Note: the PDK is modified. The flow below ran on IHP SG13G2 with a modified .lib file, in which the cells' delays, pin capacitances and power were randomly rescaled. The results are therefore not those of the original IHP SG13G2. The other PDK files (.lef, .gds, wire RC) are unchanged.

==> src/rtl/phase_sequencer_pkg.sv <==
// Shared types and helpers for the phase sequencer.
// Latency: n/a (declarations only).
// Backpressure: n/a.
package phase_sequencer_pkg;

  // Top-level sequencer states.
  typedef enum logic {
    ST_RUN    = 1'b0,
    ST_HALTED = 1'b1
  } state_e;

  // Ceiling log2, clamped to at least 1 so a 2-phase ring still has an index bit.
  function automatic int clog2(input int n);
    int r;
    r = 0;
    for (int i = 0; i < 32; i++) begin
      if ((1 << r) < n) r++;
    end
    return (r < 1) ? 1 : r;
  endfunction

endpackage

==> src/rtl/phase_sequencer_dwell_counter.sv <==
// Per-phase dwell counter: counts extra cycles in the current phase up to limit.
// Latency: done is combinational from the registered count and limit.
// Backpressure: hold freezes the count; clr wins over hold.
module phase_dwell_counter #(
  parameter int DWELL_W = 4
) (
  input  logic               clk,
  input  logic               rst,
  input  logic               clr,
  input  logic               hold,
  input  logic [DWELL_W-1:0] limit,
  output logic               done
);

  logic [DWELL_W-1:0] cnt_q;
  logic [DWELL_W-1:0] cnt_d;

  // The phase may advance once the count has reached its dwell limit.
  assign done = (cnt_q == limit);

  // Next count: clear on phase entry, otherwise climb to the limit unless held.
  always_comb begin
    cnt_d = cnt_q;
    if (clr) begin
      cnt_d = '0;
    end else if (!hold && (cnt_q < limit)) begin
      cnt_d = cnt_q + DWELL_W'(1);
    end
  end

  // Count register with synchronous reset.
  always_ff @(posedge clk) begin
    if (rst) cnt_q <= '0;
    else     cnt_q <= cnt_d;
  end

endmodule

==> src/rtl/phase_sequencer.sv <==
// One-hot phase ring with per-phase dwell, hold, boundary halt/resume, restart, retired count.
// Latency: restart/resume/advance take effect at the next edge; phase_last is combinational.
// Backpressure: hold freezes phase and dwell in RUN; ignored while halted.
module phase_sequencer
  import phase_sequencer_pkg::*;
#(
  parameter int                              NUM_PHASES  = 3,
  parameter int                              DWELL_W     = 4,
  parameter logic [NUM_PHASES*DWELL_W-1:0]   PHASE_DWELL = '0,
  parameter int                              CNT_W       = 16,
  localparam int                             IDX_W       = clog2(NUM_PHASES)
) (
  input  logic                  clk,
  input  logic                  rst,
  input  logic                  hold,
  input  logic                  halt_req,
  input  logic                  resume,
  input  logic                  restart,
  output logic [NUM_PHASES-1:0] phase,
  output logic [IDX_W-1:0]      phase_idx,
  output logic                  phase_first,
  output logic                  phase_last,
  output logic                  halted,
  output logic [CNT_W-1:0]      retired
);

  localparam logic [NUM_PHASES-1:0] PHASE0 = NUM_PHASES'(1);
  localparam logic [IDX_W-1:0]      IDX_LAST = IDX_W'(NUM_PHASES - 1);

  state_e                  state_q, state_d;
  logic [NUM_PHASES-1:0]   phase_q, phase_d;
  logic [IDX_W-1:0]        idx_q, idx_d;
  logic                    first_q, first_d;
  logic [CNT_W-1:0]        retired_q, retired_d;
  logic [DWELL_W-1:0]      dwell_limit;
  logic                    dwell_done;
  logic                    dwell_clr;
  logic                    in_run;

  assign in_run = (state_q == ST_RUN);

  // Select the dwell field belonging to the active phase index.
  always_comb begin
    dwell_limit = '0;
    for (int i = 0; i < NUM_PHASES; i++) begin
      if (idx_q == IDX_W'(i)) dwell_limit = PHASE_DWELL[i*DWELL_W +: DWELL_W];
    end
  end

  // Halted behaves like a permanent hold so the count stays frozen.
  phase_dwell_counter #(
    .DWELL_W (DWELL_W)
  ) u_dwell (
    .clk   (clk),
    .rst   (rst),
    .clr   (dwell_clr),
    .hold  (hold || !in_run),
    .limit (dwell_limit),
    .done  (dwell_done)
  );

  assign phase_last = in_run && !hold && dwell_done;

  // Next-state: restart beats halt entry, which beats hold/advance.
  always_comb begin
    state_d   = state_q;
    phase_d   = phase_q;
    idx_d     = idx_q;
    first_d   = 1'b0;
    retired_d = retired_q;
    dwell_clr = 1'b0;
    if (restart || (!in_run && resume)) begin
      state_d   = ST_RUN;
      phase_d   = PHASE0;
      idx_d     = '0;
      first_d   = 1'b1;
      dwell_clr = 1'b1;
    end else if (phase_last) begin
      dwell_clr = 1'b1;
      if (phase_q[NUM_PHASES-1]) retired_d = retired_q + CNT_W'(1);
      if (phase_q[NUM_PHASES-1] && halt_req) begin
        state_d = ST_HALTED;
        phase_d = '0;
        idx_d   = '0;
      end else begin
        phase_d = {phase_q[NUM_PHASES-2:0], phase_q[NUM_PHASES-1]};
        idx_d   = (idx_q == IDX_LAST) ? '0 : idx_q + IDX_W'(1);
        first_d = 1'b1;
      end
    end
  end

  // FSM state and all registered outputs.
  always_ff @(posedge clk) begin
    if (rst) begin
      state_q   <= ST_RUN;
      phase_q   <= PHASE0;
      idx_q     <= '0;
      first_q   <= 1'b1;
      retired_q <= '0;
    end else begin
      state_q   <= state_d;
      phase_q   <= phase_d;
      idx_q     <= idx_d;
      first_q   <= first_d;
      retired_q <= retired_d;
    end
  end

  assign phase       = phase_q;
  assign phase_idx   = idx_q;
  assign phase_first = first_q;
  assign halted      = (state_q == ST_HALTED);
  assign retired     = retired_q;

endmodule
==> config.mk <==
export PLATFORM = ihp-sg13g2
export DESIGN_NAME = phase_sequencer
export DESIGN_NICKNAME = d
export VERILOG_FILES = /design/src/rtl/phase_sequencer_pkg.sv /design/src/rtl/phase_sequencer_dwell_counter.sv /design/src/rtl/phase_sequencer.sv
export SDC_FILE = /design/constraint.sdc
export NUM_CORES = 1
export LEC_CHECK = 0
export ABC_AREA = 1
export BUFFER_PORTS_ARGS = -buffer_cell sg13g2_buf_2
export CORE_AREA = 24 24 87 90
export DETAILED_ROUTE_END_ITERATION = 7
export DIE_AREA = 0 0 111 114
export GPL_ROUTABILITY_DRIVEN = 0
export LIB_FILES = /design/modified/sg13g2_stdcell_typ_1p20V_25C.lib
export PLACE_DENSITY_LB_ADDON = 0.12
export SYNTH_ARGS = -nofsm -noshare
export SYNTH_HDL_FRONTEND = slang
export SYNTH_SLANG_ARGS = --single-unit
==> constraint.sdc <==
create_clock -name clk -period 2.9 [get_ports clk]
set_input_delay 0.29 -clock clk [delete_from_list [all_inputs] [get_ports clk]]
set_output_delay 0.29 -clock clk [all_outputs]
set_load 0.005 [all_outputs]
==> ihp-sg13g2_excerpts/config.mk <==
# Some lines of ihp-sg13g2/config.mk
# A value set with ?= is a default, which the design's own settings replace.
export DONT_USE_CELLS += \
sg13g2_lgcp_1 \
sg13g2_sighold \
sg13g2_slgcp_1 \
sg13g2_dfrbp_2
export MIN_ROUTING_LAYER    ?= Metal2
export MAX_ROUTING_LAYER    ?= Metal5
==> ihp-sg13g2_excerpts/tech.lef <==
# Some lines of ihp-sg13g2/lef/sg13g2_tech.lef
LAYER Metal1
  TYPE ROUTING ;
  DIRECTION HORIZONTAL ;
  PITCH 0.42 ;
  WIDTH 0.16 ;
END Metal1
LAYER Metal2
  TYPE ROUTING ;
  DIRECTION VERTICAL ;
  PITCH 0.48 ;
  WIDTH 0.20 ;
END Metal2
LAYER Metal3
  TYPE ROUTING ;
  DIRECTION HORIZONTAL ;
  PITCH 0.42 ;
  WIDTH 0.20 ;
END Metal3
LAYER Metal4
  TYPE ROUTING ;
  DIRECTION VERTICAL ;
  PITCH 0.48 ;
  WIDTH 0.20 ;
END Metal4
LAYER Metal5
  TYPE ROUTING ;
  DIRECTION HORIZONTAL ;
  PITCH 0.42 ;
  WIDTH 0.20 ;
END Metal5
# Some lines of ihp-sg13g2/lef/sg13g2_stdcell.lef
SITE CoreSite
  CLASS CORE ;
  SIZE 0.48 BY 3.78 ;
END CoreSite
==> ihp-sg13g2_excerpts/setRC.tcl <==
# Some lines of ihp-sg13g2/setRC.tcl
# Resistance in kohm and capacitance in pF, per um of wire. Final timing uses extracted values instead.
set_layer_rc -layer Metal2 -resistance 2.53519E-03 -capacitance 1.69121E-04
set_layer_rc -layer Metal3 -resistance 1.54329E-03 -capacitance 1.82832E-04
set_layer_rc -layer Metal4 -resistance 6.31424E-04 -capacitance 1.66454E-04
set_layer_rc -layer Metal5 -resistance 6.84051E-04 -capacitance 8.57431E-05
set_wire_rc -signal -resistance 2.07259E-03 -capacitance 1.73072E-04
set_wire_rc -clock -resistance 2.48603E-03 -capacitance 1.44812E-04
==> ihp-sg13g2_excerpts/modified/cells.lib <==
/* modified .lib: these are not the original PDK's values */
/* Excerpt of the modified library that the flow read. It holds, for a selection of cell families,
   the type with the most total area after synthesis (run 1). Some cells of the worst setup path
   after layout (run 1) are included. Delay tables are given for some arcs of that path, cut to the
   rows and columns near its slews and loads. The other tables are samples, cut to their first index
   points. Everything else is left out. */
/* /design/modified/sg13g2_stdcell_typ_1p20V_25C.lib (modified) */
library (sg13g2_stdcell_typ_1p20V_25C) {
  delay_model : table_lookup;
  capacitive_load_unit (1,pf);
  leakage_power_unit : "1pW";
  time_unit : "1ns";
  voltage_unit : "1V";
  nom_voltage : 1.2;
  power_lut_template (POWER_7x7ds1) {
    variable_1 : input_transition_time;
    variable_2 : total_output_net_capacitance;
  }
  lu_table_template (TIMING_DELAY_7x7ds1) {
    variable_1 : input_net_transition;
    variable_2 : total_output_net_capacitance;
  }
  power_lut_template (passive_POWER_7x1ds1) {
    variable_1 : input_transition_time;
  }
  cell (sg13g2_a21oi_1) {
    area : 9.072;
    cell_leakage_power : 78.9891;
    pin (Y) {
      direction : "output";
      function : "!((A1*A2)+B1)";
    }
    pin (A1) {
      direction : "input";
      capacitance : 0.0030742;
    }
    pin (A2) {
      direction : "input";
      capacitance : 0.00311048;
    }
    pin (B1) {
      direction : "input";
      capacitance : 0.00293586;
    }
  }
  cell (sg13g2_a21oi_2) {
    area : 14.5152;
    pin (Y) {
      direction : "output";
      function : "!((A1*A2)+B1)";
      timing () {
        related_pin : "A1";
        timing_sense : negative_unate;
        timing_type : combinational;
        cell_fall (TIMING_DELAY_7x7ds1) {
          index_1 ("0.0966, 0.174");
          index_2 ("0.001, 0.0468");
          values ( \
            "0.0477929, 0.131745", \
            "0.060499, 0.159367" \
          );
        }
      }
    }
    pin (A1) {
      direction : "input";
      capacitance : 0.0059293;
    }
    pin (A2) {
      direction : "input";
      capacitance : 0.00620189;
    }
    pin (B1) {
      direction : "input";
      capacitance : 0.00575291;
    }
  }
  cell (sg13g2_buf_1) {
    area : 7.2576;
    cell_leakage_power : 91.5631;
    pin (X) {
      direction : "output";
      function : "A";
    }
    pin (A) {
      direction : "input";
      capacitance : 0.00217285;
    }
  }
  cell (sg13g2_buf_2) {
    area : 9.072;
    pin (X) {
      direction : "output";
      function : "A";
      timing () {
        related_pin : "A";
        timing_sense : positive_unate;
        timing_type : combinational;
        cell_fall (TIMING_DELAY_7x7ds1) {
          index_1 ("0.0186, 0.0966, 0.174");
          index_2 ("0.001, 0.0468");
          values ( \
            "0.0415124, 0.0833462", \
            "0.0661835, 0.108901", \
            "0.0824038, 0.126417" \
          );
        }
      }
    }
    pin (A) {
      direction : "input";
      capacitance : 0.00251449;
    }
  }
  cell (sg13g2_dfrbpq_1) {
    area : 48.9888;
    cell_leakage_power : 474.78;
    pin (Q) {
      direction : "output";
      function : "IQ";
      timing () {
        related_pin : "CLK";
        timing_sense : non_unate;
        timing_type : rising_edge;
        cell_rise (TIMING_DELAY_7x7ds1) {
          index_1 ("0.0186, 0.0966");
          index_2 ("0.001, 0.0234, 0.039");
          values ( \
            "0.128176, 0.181676, 0.217195", \
            "0.158984, 0.212956, 0.24857" \
          );
        }
      }
    }
    pin (CLK) {
      direction : "input";
      capacitance : 0.0034898;
      internal_power () {
        rise_power (passive_POWER_7x1ds1) {
          index_1 ("0.0186, 0.0966, 0.174");
          values ( \
            "0.00927931, 0.00895482, 0.008977" \
          );
        }
      }
    }
    pin (D) {
      direction : "input";
      capacitance : 0.00178872;
    }
    pin (RESET_B) {
      direction : "input";
      capacitance : 0.00640919;
    }
    ff (IQ,IQN) {
      clear : "RESET_B'";
      clocked_on : "CLK";
      next_state : "D";
    }
  }
  cell (sg13g2_inv_1) {
    area : 5.4432;
    cell_leakage_power : 28.3514;
    pin (Y) {
      direction : "output";
      function : "!(A)";
      timing () {
        related_pin : "A";
        timing_sense : negative_unate;
        timing_type : combinational;
        cell_rise (TIMING_DELAY_7x7ds1) {
          index_1 ("0.0186, 0.0966");
          index_2 ("0.001, 0.0234, 0.039");
          values ( \
            "0.0185082, 0.0764072, 0.115323", \
            "0.0358501, 0.114641, 0.155108" \
          );
        }
      }
      internal_power () {
        related_pin : "A";
        rise_power (POWER_7x7ds1) {
          index_1 ("0.0186, 0.0966");
          index_2 ("0.001, 0.0234");
          values ( \
            "0.0015791, 0.00203063", \
            "0.00157864, 0.00177928" \
          );
        }
      }
    }
    pin (A) {
      direction : "input";
      capacitance : 0.00329757;
    }
  }
  cell (sg13g2_nand2_1) {
    area : 7.2576;
    cell_leakage_power : 36.5605;
    pin (Y) {
      direction : "output";
      function : "!(A*B)";
    }
    pin (A) {
      direction : "input";
      capacitance : 0.00282821;
    }
    pin (B) {
      direction : "input";
      capacitance : 0.00291856;
    }
  }
  cell (sg13g2_nand2_2) {
    area : 10.8864;
    pin (Y) {
      direction : "output";
      function : "!(A*B)";
      timing () {
        related_pin : "A";
        timing_sense : negative_unate;
        timing_type : combinational;
        cell_fall (TIMING_DELAY_7x7ds1) {
          index_1 ("0.0186, 0.0966");
          index_2 ("0.001, 0.0468");
          values ( \
            "0.029147, 0.134911", \
            "0.0510974, 0.178379" \
          );
        }
      }
    }
    pin (A) {
      direction : "input";
      capacitance : 0.00547979;
    }
    pin (B) {
      direction : "input";
      capacitance : 0.00559887;
    }
  }
  cell (sg13g2_nor2_1) {
    area : 7.2576;
    cell_leakage_power : 41.4618;
    pin (Y) {
      direction : "output";
      function : "!(A+B)";
      internal_power () {
        related_pin : "B";
        rise_power (POWER_7x7ds1) {
          index_1 ("0.0186, 0.0966");
          index_2 ("0.001, 0.0234, 0.039");
          values ( \
            "0.00272673, 0.00323673, 0.0032398", \
            "0.0026249, 0.00292754, 0.0029709" \
          );
        }
      }
    }
    pin (A) {
      direction : "input";
      capacitance : 0.00258458;
    }
    pin (B) {
      direction : "input";
      capacitance : 0.0024812;
    }
  }
  cell (sg13g2_nor2_2) {
    area : 10.8864;
    pin (Y) {
      direction : "output";
      function : "!(A+B)";
      timing () {
        related_pin : "B";
        timing_sense : negative_unate;
        timing_type : combinational;
        cell_rise (TIMING_DELAY_7x7ds1) {
          index_1 ("0.0186, 0.0966, 0.174");
          index_2 ("0.001, 0.0234");
          values ( \
            "0.0295079, 0.0943513", \
            "0.0490057, 0.12658", \
            "0.0590387, 0.153532" \
          );
        }
      }
    }
    pin (A) {
      direction : "input";
      capacitance : 0.00493282;
    }
    pin (B) {
      direction : "input";
      capacitance : 0.00476367;
    }
  }
  cell (sg13g2_nor4_2) {
    area : 21.7728;
    pin (Y) {
      direction : "output";
      function : "!(A+B+C+D)";
      timing () {
        related_pin : "D";
        timing_sense : negative_unate;
        timing_type : combinational;
        cell_rise (TIMING_DELAY_7x7ds1) {
          index_1 ("0.174, 0.3294");
          index_2 ("0.001, 0.0468");
          values ( \
            "0.0991895, 0.373194", \
            "0.122939, 0.42787" \
          );
        }
      }
    }
    pin (A) {
      direction : "input";
      capacitance : 0.00489505;
    }
    pin (B) {
      direction : "input";
      capacitance : 0.00485959;
    }
    pin (C) {
      direction : "input";
      capacitance : 0.00482125;
    }
    pin (D) {
      direction : "input";
      capacitance : 0.00470387;
    }
  }
  cell (sg13g2_o21ai_1) {
    area : 9.072;
    cell_leakage_power : 58.2544;
    pin (Y) {
      direction : "output";
      function : "!((A1+A2)*B1)";
      timing () {
        related_pin : "A1";
        timing_sense : negative_unate;
        timing_type : combinational;
        cell_rise (TIMING_DELAY_7x7ds1) {
          index_1 ("0.0186, 0.0966");
          index_2 ("0.001, 0.0234");
          values ( \
            "0.0487943, 0.163248", \
            "0.0696043, 0.186903" \
          );
        }
      }
    }
    pin (A1) {
      direction : "input";
      capacitance : 0.00354013;
    }
    pin (A2) {
      direction : "input";
      capacitance : 0.00350763;
    }
    pin (B1) {
      direction : "input";
      capacitance : 0.00337011;
    }
  }
  cell (sg13g2_tiehi) {
    area : 7.2576;
    cell_leakage_power : 35.4203;
    pin (L_HI) {
      direction : "output";
      function : "1";
    }
  }
}
# results with the modified .lib
==> Word-level counts from Yosys, hierarchy flattened <==
Cells that the tools add are included.
{ "word_totals": {"register_bits": 27, "in_bits": 6, "out_inout_bits": 24, "wordCells": 34} }
{ "classes": {"add_sub_neg": 3, "magnitude_cmp": 1, "n_eq_ne": 1, "n_mux": 7, "bitwise": 2, "reduce_logical": 14} }
{ "op_table": {"columns": ["op", "n"], "rows": [
  ["16-bit by 1-bit adder with 16-bit output (second input constant)", 1],
  ["1-bit logical AND", 5],
  ["4-bit by 1-bit adder with 4-bit output (second input constant)", 1],
  ["4-bit logical NOT", 1],
  ["4-bit by 1-bit < comparator with 1-bit output (second input constant)", 1],
  ["1-bit 2-to-1 mux", 4],
  ["2-bit 2-to-1 mux", 2],
  ["2-bit OR reduction", 2],
  ["3-bit 2-to-1 mux", 1],
  ["3-bit AND reduction", 1],
  ["2-bit by 1-bit adder with 2-bit output (second input constant)", 1],
  ["2-bit == test (second input constant)", 1],
  ["1-bit logical NOT", 2],
  ["1-bit logical OR", 2],
  ["1-bit inverter", 2],
  ["2-bit AND reduction", 1]
]} }

==> Longest topological paths before layout <==
Gate-level depths: netlist (run 1).
{ "depth": {"word_depth": 6, "ltp_mapped": 10} }

==> By module <==
Synthesis (run 1) repeated with hierarchy kept, for this count alone.
{ "unflattened": {"cells_unflattened": 174, "hier_area_um2": 2576.3} }
{ "modules_own_cells": {"columns": ["mod", "instances", "cells_each", "area_each_um2", "seq_area_each_um2"], "rows": [
  ["phase_sequencer", 1, 124, 1961.2, 1126.7],
  ["phase_dwell_counter", 1, 50, 615.1, 196.0]
]} }

==> Worst setup path after synthesis (run 1) <==
No wires, ideal clock.
{ "synth_timing": {"path_kind": "input -> register", "start": "input hold", "end": "register retired_q[15] (netlist: retired[15])", "setup_time_ps": 102, "arrival_ps": 1237, "required_ps": 2798, "path_slack_ps": 1561, "stages": 9, "cell_sequence": "nor2_2 -> nand2_2 -> nor2_2 -> nand3_1 -> nor4_2 -> nand4_1 -> nor3_2 -> a21oi_2 -> nor3_2"} }
{ "synth_via": {"elab_chain_len": 4} }
{ "synth_lines": {"columns": ["element", "line", "text"], "rows": [
  ["start, declared", "phase_sequencer.sv:15", "input logic hold,"],
  ["1-bit logical NOT", "phase_sequencer.sv:62", "assign phase_last = in_run && !hold && dwell_done;"],
  ["1-bit logical AND (2 in a row)", "phase_sequencer.sv:62", null],
  ["3-bit AND reduction (no source line)", null, null],
  ["end signal, assigned", "phase_sequencer.sv:106", "retired_q <= retired_d;"],
  ["end, declared", "phase_sequencer.sv:34", "logic [CNT_W-1:0] retired_q, retired_d;"]
]} }
Every way passes these cells.
A chain may end at the register's enable or synchronous reset.

==> Worst setup path after layout (run 1) <==
Ends and elaborated chain as after synthesis.

==> Cells and area after synthesis (run 1), for the excerpt's cell types <==
{ "synth_cell_usage": {"columns": ["cell", "n", "area_um2"], "rows": [
  ["dfrbpq_1", 23, 1126.7],
  ["nor2_1", 25, 181.4],
  ["inv_1", 22, 119.8],
  ["a21oi_1", 5, 45.4],
  ["nand2_1", 6, 43.5],
  ["o21ai_1", 4, 36.3],
  ["nor2_2", 2, 21.8],
  ["nor4_2", 1, 21.8],
  ["a21oi_2", 1, 14.5],
  ["nand2_2", 1, 10.9],
  ["buf_1", 1, 7.3],
  ["tiehi", 1, 7.3],
  ["types not in the excerpt (7)", 29, 302.9],
  ["all cells", 121, 1939.5]
]} }

==> Slew, load and delay along the final worst setup path (run 1) <==
Extracted parasitics: loads include the wires, and delays are computed at the effective capacitance, not at the whole load.
{ "layout_path_start": {"path_kind": "input -> register", "port_arrival_ns": 0.2900} }
{ "layout_arcs": {"columns": ["cell", "arc", "edges", "wire_delay_in_ns", "input_slew_ns", "fanout", "load_cap_pF", "cell_delay_ns"], "rows": [
  ["buf_2", "A to X", "fall to fall", 0.0000, 0.0001, 2, 0.0104, 0.0442],
  ["nor2_2", "B to Y", "fall to rise", 0.0001, 0.0189, 3, 0.0144, 0.0684],
  ["nand2_2", "A to Y", "rise to fall", 0.0002, 0.0728, 2, 0.0104, 0.0691],
  ["nor2_2", "B to Y", "fall to rise", 0.0000, 0.0527, 4, 0.0175, 0.0898],
  ["nand3_1", "A to Y", "rise to fall", 0.0001, 0.0865, 4, 0.0176, 0.1832],
  ["nor4_2", "D to Y", "fall to rise", 0.0003, 0.1770, 4, 0.0140, 0.1778],
  ["nand4_1", "A to Y", "rise to fall", 0.0001, 0.1772, 3, 0.0138, 0.2286],
  ["nor3_2", "C to Y", "fall to rise", 0.0002, 0.2060, 4, 0.0182, 0.1681],
  ["a21oi_2", "A1 to Y", "rise to fall", 0.0001, 0.1565, 1, 0.0063, 0.0686],
  ["nor3_2", "B to Y", "fall to rise", 0.0001, 0.0453, 1, 0.0037, 0.0811]
]} }
{ "layout_capture": {"arrival_ns": 1.4701, "required_ns": 2.9254, "path_slack_ns": 1.4553} }

# results with the modified .lib
==> out/metrics.cfg, run 1 <==
[sta]
setup_slack_ps=1460
drv_slew=0
fin_setup_tns_ps=0
rsz0062_at_grt=no
hold_viol=0
setup_viol=0
timing.fmax_mhz=692
whs_ps=252
max_slew_margin_pct=91.8
fin_crit_sh_pct=49.8
fin_crit_ps=1440
tightest_slew_ps=206
drv_fanout=0
fin_worst_skew_ps=6.37

[routing]
ant_nets=0
post_drt_wl_per_cell_um=19.3
vias_per_cell=5.01
wl_um=3460
firstDrtPassIters=4
drt_iter0_drc=67
drcViolationCount=0
vias=897

[finish]
layout.nets=186
layout-drive-gt1-share_pct=24.6
stdcell_count=179
syn2layout_area_growth_pct=25.3
diodes=0

[logic_synthesis]
yosys-top-cells-area=dfrbpq_1 (58%), nor2_1 (9.4%), nor3_1 (8.0%)
ys_warn_count=1
synth.distinct_cells=19
synth_area_um2=1940
yosys.area.top_type_share_pct=58.1
ys_seq_area_share_pct=58.1
synth_area_per_cell_um2=16.0
netlist_top_cells_count=nor2_1 (25), dfrbpq_1 (23), inv_1 (22)
synth_most_common_cell=nor2_1
synth_cells=121
synthFlopType=dfrbpq_1
ys_ff_latch=23
yosysTopAreaCell=dfrbpq_1

[power]
switchingPower_uw=84.5
swShare_pct=16.6
leakage_nw=62.6
pwr-share-comb_pct=3.7
cellInternalPower_uw=423
power_frac_seq_pct=70.9
p_per_area_nw_per_um2=209
ir_drop_uv=1990
power_frac_clock_pct=25.4
finalPower_uw=508

[placement]
dpl.hpwl_um=2860
io_buffers=29
place_inst=173
pre_cts_ws_ps=1330

[cts]
htreeDepth=2
cts_buffer_depth=2
cts_tree=built
clock-sinks=23
cts_buffers=5
postCtsSetupBuffers=0
cts_resized=0
cts-root-buf=buf_2
clkTransAtPathRegs_ps=40
postCtsHoldBufs=0
worstSkewPairLatency_ps=130

[critical_path]
worstSetupPathType=primary input to flip-flop
end_kind=flip-flop
startpoint_type=primary input
cp.arrival_ps=1470
cp.required_ps=2930
crit_fanout=4

[job]
max-cap-violations=0

[worst_hold_path]
min_path_type=flip-flop to flip-flop

[run_status]
status=finished clean

[floorplan]
initial_utilization_pct=51.0
tap_cells=0
io_pins=30
die_x_um=111
core_area_um2=3800
die-area_um2=12700
row_count=16
chipHeight_um=114

[grt]
antenna_found_initial=0
first_global_vias=908
grt.overflow.total=0
grt_pass1_wl_um=5330
track_usage_pct=3.99
grt_max_degree=9

-- per-layer routing --
| layer | vias up | track usage, % | routed length (µm) |
|---|---|---|---|
| Metal5 | - | 0 | 0 |
| Metal4 | 0 | 0.0771 | 56 |
| Metal3 | 13 | 6.65 | 1620 |
| Metal2 | 384 | 9.60 | 1780 |
| Metal1 | 500 | - | - |
-- sequential cells by signal, summed over array words and instances, names as in the netlist --
name / flops
retired: 16
phase: 3
phase_idx: 2
halted: 1
phase_first: 1
-- worst paths after layout --
path | from | to | slack (ps) | cells past startpoint
worst max-delay path | hold | retired[15] | 1460 | 10
worst min-delay path | retired[15] | retired[15] | 250 | 2
worst max register to register | halted | retired[15] | 1460 | 9
worst min register to register | retired[15] | retired[15] | 250 | 2
-- critical path, cell delays in order --
cell and delay, ps:
buf_2 40, nor2_2 70, nand2_2 70, nor2_2 90, nand3_1 180, nor4_2 180
nand4_1 230, nor3_2 170, a21oi_2 70, nor3_2 80
-- metrics by stage --
stage	utilization, %	cell area [µm²]
floorplan	-	2100
global placement	62.3	2370
detailed placement	62.3	2370
CTS	63.9	2430
global route	63.9	2430
finish	63.9	2430
-- placed cells by master (no fill, tap or decap), drive strengths merged --
cell | netlist | routed
a22oi | 3 | 3
o21ai | 4 | 4
buf | 1 | 37
dfrbpq | 23 | 23
tiehi | 1 | 23
nand3 | 2 | 2
nand4 | 1 | 1
inv | 22 | 22
nor2b | 1 | 1
nor4 | 1 | 1
nor2 | 27 | 27
a21oi | 6 | 6
nor3 | 21 | 21
nand3b | 1 | 1
nand2 | 7 | 7
-- power by group through the flow --
| stage | combinational, mW | sequential [mW] | clock, mW |
|---|---|---|---|
| after floorplan | 0.00965 | 0.365 | 0 |
| after global placement | 0.0181 | 0.365 | 0 |
| after CTS | 0.0185 | 0.360 | 0.133 |
| after global routing | 0.0208 | 0.359 | 0.150 |
| after detailed placement | 0.0184 | 0.365 | 0 |
| final | 0.0185 | 0.360 | 0.129 |
-- logic make-up (layout without fill, tap and decap cells) --
| group | count (synthesis) | after routing | synth area share [%] |
|---|---|---|---|
| other cells | 1 | 23 | 0.374 |
| compound gates | 13 | 13 | 6.64 |
| simple gates | 61 | 61 | 28.3 |
| buf+inv | 23 | 59 | 6.55 |
| flops | 23 | 23 | 58.1 |
-- area by class of cell --
| type | count | area, µm² |
|---|---|---|
| fillers | 201 | 1370 |
| clock buffers | 6 | 59.9 |
| flip-flops and latches | 23 | 1130 |
| repair buffers | 31 | 278 |
| multi-input cells | 74 | 679 |
| tie cells | 23 | 167 |
| inverters | 22 | 120 |
No activity file was read; power rests on OpenSTA's default activity.
==> run 2: changes to the inputs <==
- ABC_AREA: 1 -> 0
- CORE_AREA: 24 24 87 90 -> not set
- CORE_MARGIN: not set -> 24
- CORE_UTILIZATION: not set -> 53
- DIE_AREA: 0 0 111 114 -> not set
- clock period: 2.9 -> 1.4 ns (I/O delays scaled with it)
# results with the modified .lib
==> out/metrics.cfg, run 2 <==
[cts]
postCtsSetupBuffers=0  ; unchanged
clock-sinks=23  ; unchanged
cts_buffers=5  ; unchanged
cts_tree=built
clkTransAtPathRegs_ps=50  ; about the same
postCtsHoldBufs=0  ; unchanged
cts-root-buf=buf_2
cts_resized=0  ; unchanged
worstSkewPairLatency_ps=130  ; about the same
htreeDepth=2  ; unchanged
cts_buffer_depth=2  ; unchanged

[logic_synthesis]
ys_seq_area_share_pct=54.0  ; -4.1 points
synth_area_per_cell_um2=17.3  ; +7.7%
synth.distinct_cells=28  ; +9
ys_ff_latch=23  ; unchanged
ys_warn_count=1  ; unchanged
synth_area_um2=2090  ; +7.7%
yosys.area.top_type_share_pct=54.0  ; -4.1 points
synth_cells=121  ; unchanged
yosysTopAreaCell=dfrbpq_1
yosys-top-cells-area=dfrbpq_1 (54%), nor2_1 (5.6%), a21oi_1 (3.9%)
synthFlopType=dfrbpq_1
netlist_top_cells_count=dfrbpq_1 (23), nor2_1 (16), a21oi_1 (9)
synth_most_common_cell=dfrbpq_1

[routing]
drt_iter0_drc=76  ; +13%
post_drt_wl_per_cell_um=21.4  ; +11%
drcViolationCount=0  ; unchanged
vias_per_cell=5.34  ; +6.5%
wl_um=3820  ; +10%
firstDrtPassIters=4  ; unchanged
ant_nets=0  ; unchanged
vias=950  ; +5.9%

[finish]
seq_area_um2=1130  ; unchanged
layout.nets=185  ; -0.54%
largest_register_ffs=16  ; unchanged
n_fill_cell=184  ; -8.5%
multi_input_area_um2=893  ; +32%
final_common_cell=buf_2
layout-drive-gt1-share_pct=20.8  ; -3.8 points
fin_util_pct=72.6  ; +8.7 points
syn2layout_area_growth_pct=23.0
fin_area_um2=2570  ; +5.8%
diodes=0  ; unchanged
final_cell_mix=buf_2 (34), dfrbpq_1 (23), tiehi (23), nor2_1 (16), a21oi_1 (9)

[floorplan]
die_x_um=111  ; -0.21%
die-area_um2=12300  ; -3.0%
core_area_um2=3540  ; -7.0%
row_count=15  ; -1
tap_cells=0  ; unchanged
chipHeight_um=111  ; -2.8%
initial_utilization_pct=59.0  ; +8.0 points
io_pins=30  ; unchanged

[job]
max-cap-violations=0  ; unchanged

[sta]
fin_crit_sh_pct=78.9
fin_crit_ps=1100
whs_ps=132  ; -120 ps
timing.fmax_mhz=905
hold_viol=0  ; unchanged
setup_viol=0  ; unchanged
fin_worst_skew_ps=4.15  ; -2.22 ps
drv_fanout=0  ; unchanged
max_slew_margin_pct=87.2  ; -4.6 points
drv_slew=0  ; unchanged
rsz0062_at_grt=no
tightest_slew_ps=320  ; +114 ps
fin_setup_tns_ps=0  ; unchanged

[power]
finalPower_mw=1.07  ; +110%
power_frac_clock_pct=25.9  ; +0.5 points
leakage_nw=46.8  ; -25%
ir_drop_uv=4970  ; +150%
cellInternalPower_uw=879  ; +110%
pwr-share-comb_pct=4.1  ; +0.4 points
p_per_area_nw_per_um2=415  ; +98%
swShare_pct=17.5  ; +0.84 points
power_frac_seq_pct=70.0  ; -0.9 points
switchingPower_uw=186  ; +120%

[grt]
track_usage_pct=4.50  ; +0.52 points
grt.overflow.total=0  ; unchanged
grt_pass1_wl_um=6060  ; +14%
grt_max_degree=9  ; unchanged
antenna_found_initial=0  ; unchanged
first_global_vias=958  ; +5.5%

[critical_path]
startpoint_type=flip-flop
cp.arrival_ps=1140  ; -330 ps
crit_fanout=7  ; +3
worstSetupPathType=flip-flop to flip-flop
cp.required_ps=1440  ; -1490 ps
end_kind=flip-flop

[worst_hold_path]
min_path_type=primary input to flip-flop

[placement]
dpl.hpwl_um=3120  ; +9.0%
io_buffers=29  ; unchanged
placed_area_um2=2510  ; +5.9%

[run_status]
status=finished clean

==> run 2: final timing paths <==
| kind | startpoint | slack (ps) | depth (start not counted) | end |
|---|---|---|---|---|
| min | rst | 130 | 2 | retired[0] |
| min reg2reg | halted | 250 | 2 | halted |
| max | phase[2] | 300 | 4 | retired[14] |
| max reg2reg | phase[2] | 300 | 4 | retired[14] |
==> run 2: cell type report <==
cell class / count / share of cell area, %
Multi-Input combinational cell: 87 / 34.7
Inverter: 7 / 1.48
Tie cell: 23 / 6.50
Clock buffer: 6 / 2.33
Timing Repair Buffer: 32 / 11.1
Sequential cell: 23 / 43.9
==> run 2: logic make-up after synthesis <==
family | share of synthesized area (%)
compound gates | 9.81
xor+xnor | 4.17
simple gates | 25.3
flops | 54.0
buf+inv | 2.95
mux | 3.48
other cells | 0.348
==> run 2: critical path: stages, from the launching register on <==
cell and delay, ps:
dfrbpq_1 210, nand3b_1 200, nor4_2 320, nand4_1 210
a21oi_1 80
==> run 2: power groups by stage <==
stage	clock network, mW	logic, mW	registers [mW]
after detailed placement	0	0.0430	0.757
after global placement	0	0.0418	0.757
after global routing	0.309	0.0494	0.745
after CTS	0.281	0.0431	0.746
final	0.276	0.0437	0.746
after floorplan	0	0.0256	0.757
==> run 2: metrics by stage <==
stage                     std cells  setup slack, ps
after floorplan                 143              476
after global placement          172              397
after detailed placement        172              310
after CTS                       178              295
after global routing            178              179
final                           178              295
==> run 2: routing by layer <==
metal / wire length (µm) / global-route usage [%]
Metal3: 1540 / 6.36
Metal4: 79 / 0
Metal2: 2200 / 12.4
Metal5: 0 / 0
==> run 3: changes to the inputs <==
- CORE_UTILIZATION: 53 -> 48
- clock period: 1.4 -> 0.9 ns (I/O delays scaled with it)
# results with the modified .lib
==> out/metrics.cfg, run 3 (synthesis gave the netlist of run 2 again) <==
[floorplan]
row_count=16  ; +1
io_pins=30  ; unchanged
tap_cells=0  ; unchanged
core_area_um2=3980  ; +12%
die-area_um2=13000  ; +5.8%
initial_utilization_pct=52.5  ; -6.5 points
chipHeight_um=114  ; +2.9%
die_x_um=114  ; +2.9%

[cts]
clock-sinks=23  ; unchanged
cts_tree=built
cts_buffer_depth=2  ; unchanged
htreeDepth=2  ; unchanged
cts_buffers=5  ; unchanged
clkTransAtPathRegs_ps=50  ; about the same
postCtsHoldBufs=0  ; unchanged
worstSkewPairLatency_ps=140  ; about the same
cts-root-buf=buf_2

[routing]
wl_um=4170  ; +9.1%
metal2_length_um=2390  ; +8.8%
highest_layer=Metal4
firstDrtPassIters=4  ; unchanged
post_drt_wl_per_cell_um=21.5  ; +0.12%
vias_per_cell=5.29  ; -0.91%
metal3_wirelength_um=1660  ; +7.7%
vias=1026  ; +8.0%
route.metal4.wl_um=115  ; +46%
drt_iter0_drc=67  ; -12%
ant_nets=0  ; unchanged
drcViolationCount=0  ; unchanged

[finish]
diodes=0  ; unchanged
n_fill_cell=207  ; +13%
fin_area_um2=2710  ; +5.6%
final_common_cell=buf_2
syn2layout_area_growth_pct=29.9
final_cell_mix=buf_2 (36), tiehi (23), dfrbpq_1 (18), buf_1 (17), nor2_1 (16)
largest_register_ffs=16  ; unchanged
layout.nets=201  ; +8.6%
layout-drive-gt1-share_pct=24.7  ; +4.0 points

[critical_path]
cp.arrival_ps=880  ; -260 ps
slowest_stage=and3_2
slowest_delay_ps=190  ; -130 ps
end_kind=flip-flop
cp_common_cell=and3_2
reg2reg_depth=4  ; unchanged
r2r_end=retired[14]
startpoint_type=flip-flop
crit_fanout=5  ; -2
rrSetupSlack_ps=60  ; -230 ps
crit_chain=and3_2 > and3_2 > nand4_1 > a21oi_1
reg2reg_from=retired[9]
worstSetupPathType=flip-flop to flip-flop
cp.required_ps=940  ; -500 ps

[sta]
drv_fanout=0  ; unchanged
max_slew_margin_pct=94.3  ; +7.1 points
fin_worst_skew_ps=6.65  ; +2.51 ps
rsz0062_at_grt=yes
fin_crit_ps=835  ; -269 ps
drv_slew=0  ; unchanged
tightest_slew_ps=142  ; -178 ps
whs_ps=76.6  ; -54.9 ps
hold_viol=0  ; unchanged
timing.fmax_mhz=1200  ; +32%
setup_viol=0  ; unchanged
fin_crit_sh_pct=92.8  ; +14 points

[power]
ir_drop_uv=4260  ; -14%
leakage_nw=60.1  ; +28%
p_per_area_nw_per_um2=613  ; +48%

[worst_hold_path]
min_path_type=primary input to flip-flop
worstHoldStart=rst
hold_depth=2  ; unchanged
min_to=retired[4]

[placement]
dpl.hpwl_um=3250  ; +4.2%
placed_area_um2=2580  ; +2.7%
io_buffers=29  ; unchanged

[grt]
antenna_found_initial=0  ; unchanged
grt_pass1_wl_um=6440  ; +6.4%
first_global_vias=1035  ; +8.0%
grt_max_degree=9  ; unchanged
track_usage_pct=4.72  ; +0.22 points
grt.overflow.total=0  ; unchanged

[job]
max-cap-violations=0  ; unchanged

[run_status]
status=finished clean

## run 3: cell types whose count changed in the layout (fill, tap and decap cells not counted), sizes merged
cell,previous run,this run
buf,38,54
## run 3: cell type report
class / count / area [µm²] / area share, %
clock buffer: 6 / 59.9 / 2.21
tie: 23 / 167 / 6.15
sequential: 23 / 1140 / 41.9
timing repair buffer: 48 / 405 / 14.9
multi-input combinational: 87 / 907 / 33.4
inverter: 7 / 38.1 / 1.40
## run 3: how the worst max path moves through the flow
stage                    start          end  slack, ps
finish              retired[9]  retired[14]         60
global route        retired[4]  retired[15]        -10
CTS                 retired[2]  retired[15]         20
detailed placement  retired[8]  retired[15]         20
global placement    retired[8]  retired[14]         40
floorplan             phase[2]  retired[14]        -10
## run 3: through the flow
step / std cells / TNS [ps] / setup slack (ps) / util, % / total power [mW]
global route: 194 / -29.5 / -10.3 / 68.2 / 1.72
global placement: 180 / 0 / 44.4 / 64.8 / 1.24
floorplan: 143 / -19.8 / -12.5 / - / 1.22
detailed placement: 180 / 0 / 15.9 / 64.8 / 1.24
finish: 194 / 0 / 64.6 / 68.2 / 1.66
CTS: 186 / 0 / 15.5 / 66.4 / 1.68
## run 3: what timing repair did
item	CTS	global route
pin swaps	0	6
hold endpoints to repair	0	0
endpoints found under the setup margin	1	9
setup buffers	0	8
gates resized for setup	2	8
## run 3: worst max-delay path, delay by kind of cell (launching register included)
kind	cells	cell delay (ps)
compound gates	1	70
flops	1	170
simple gates	3	500
## run 3: power breakdown
part | switching (mW) | internal, mW
clock network | 0.248 | 0.186
registers | 0.00371 | 1.16
logic | 0.0439 | 0.0254
## run 3: layer usage
layer / GRT usage (%) / vias to the layer above
Metal3: 6.15 / 22
Metal4: 0.223 / 0
Metal1: - / 558
Metal2: 13.4 / 446
Metal5: 0 / -
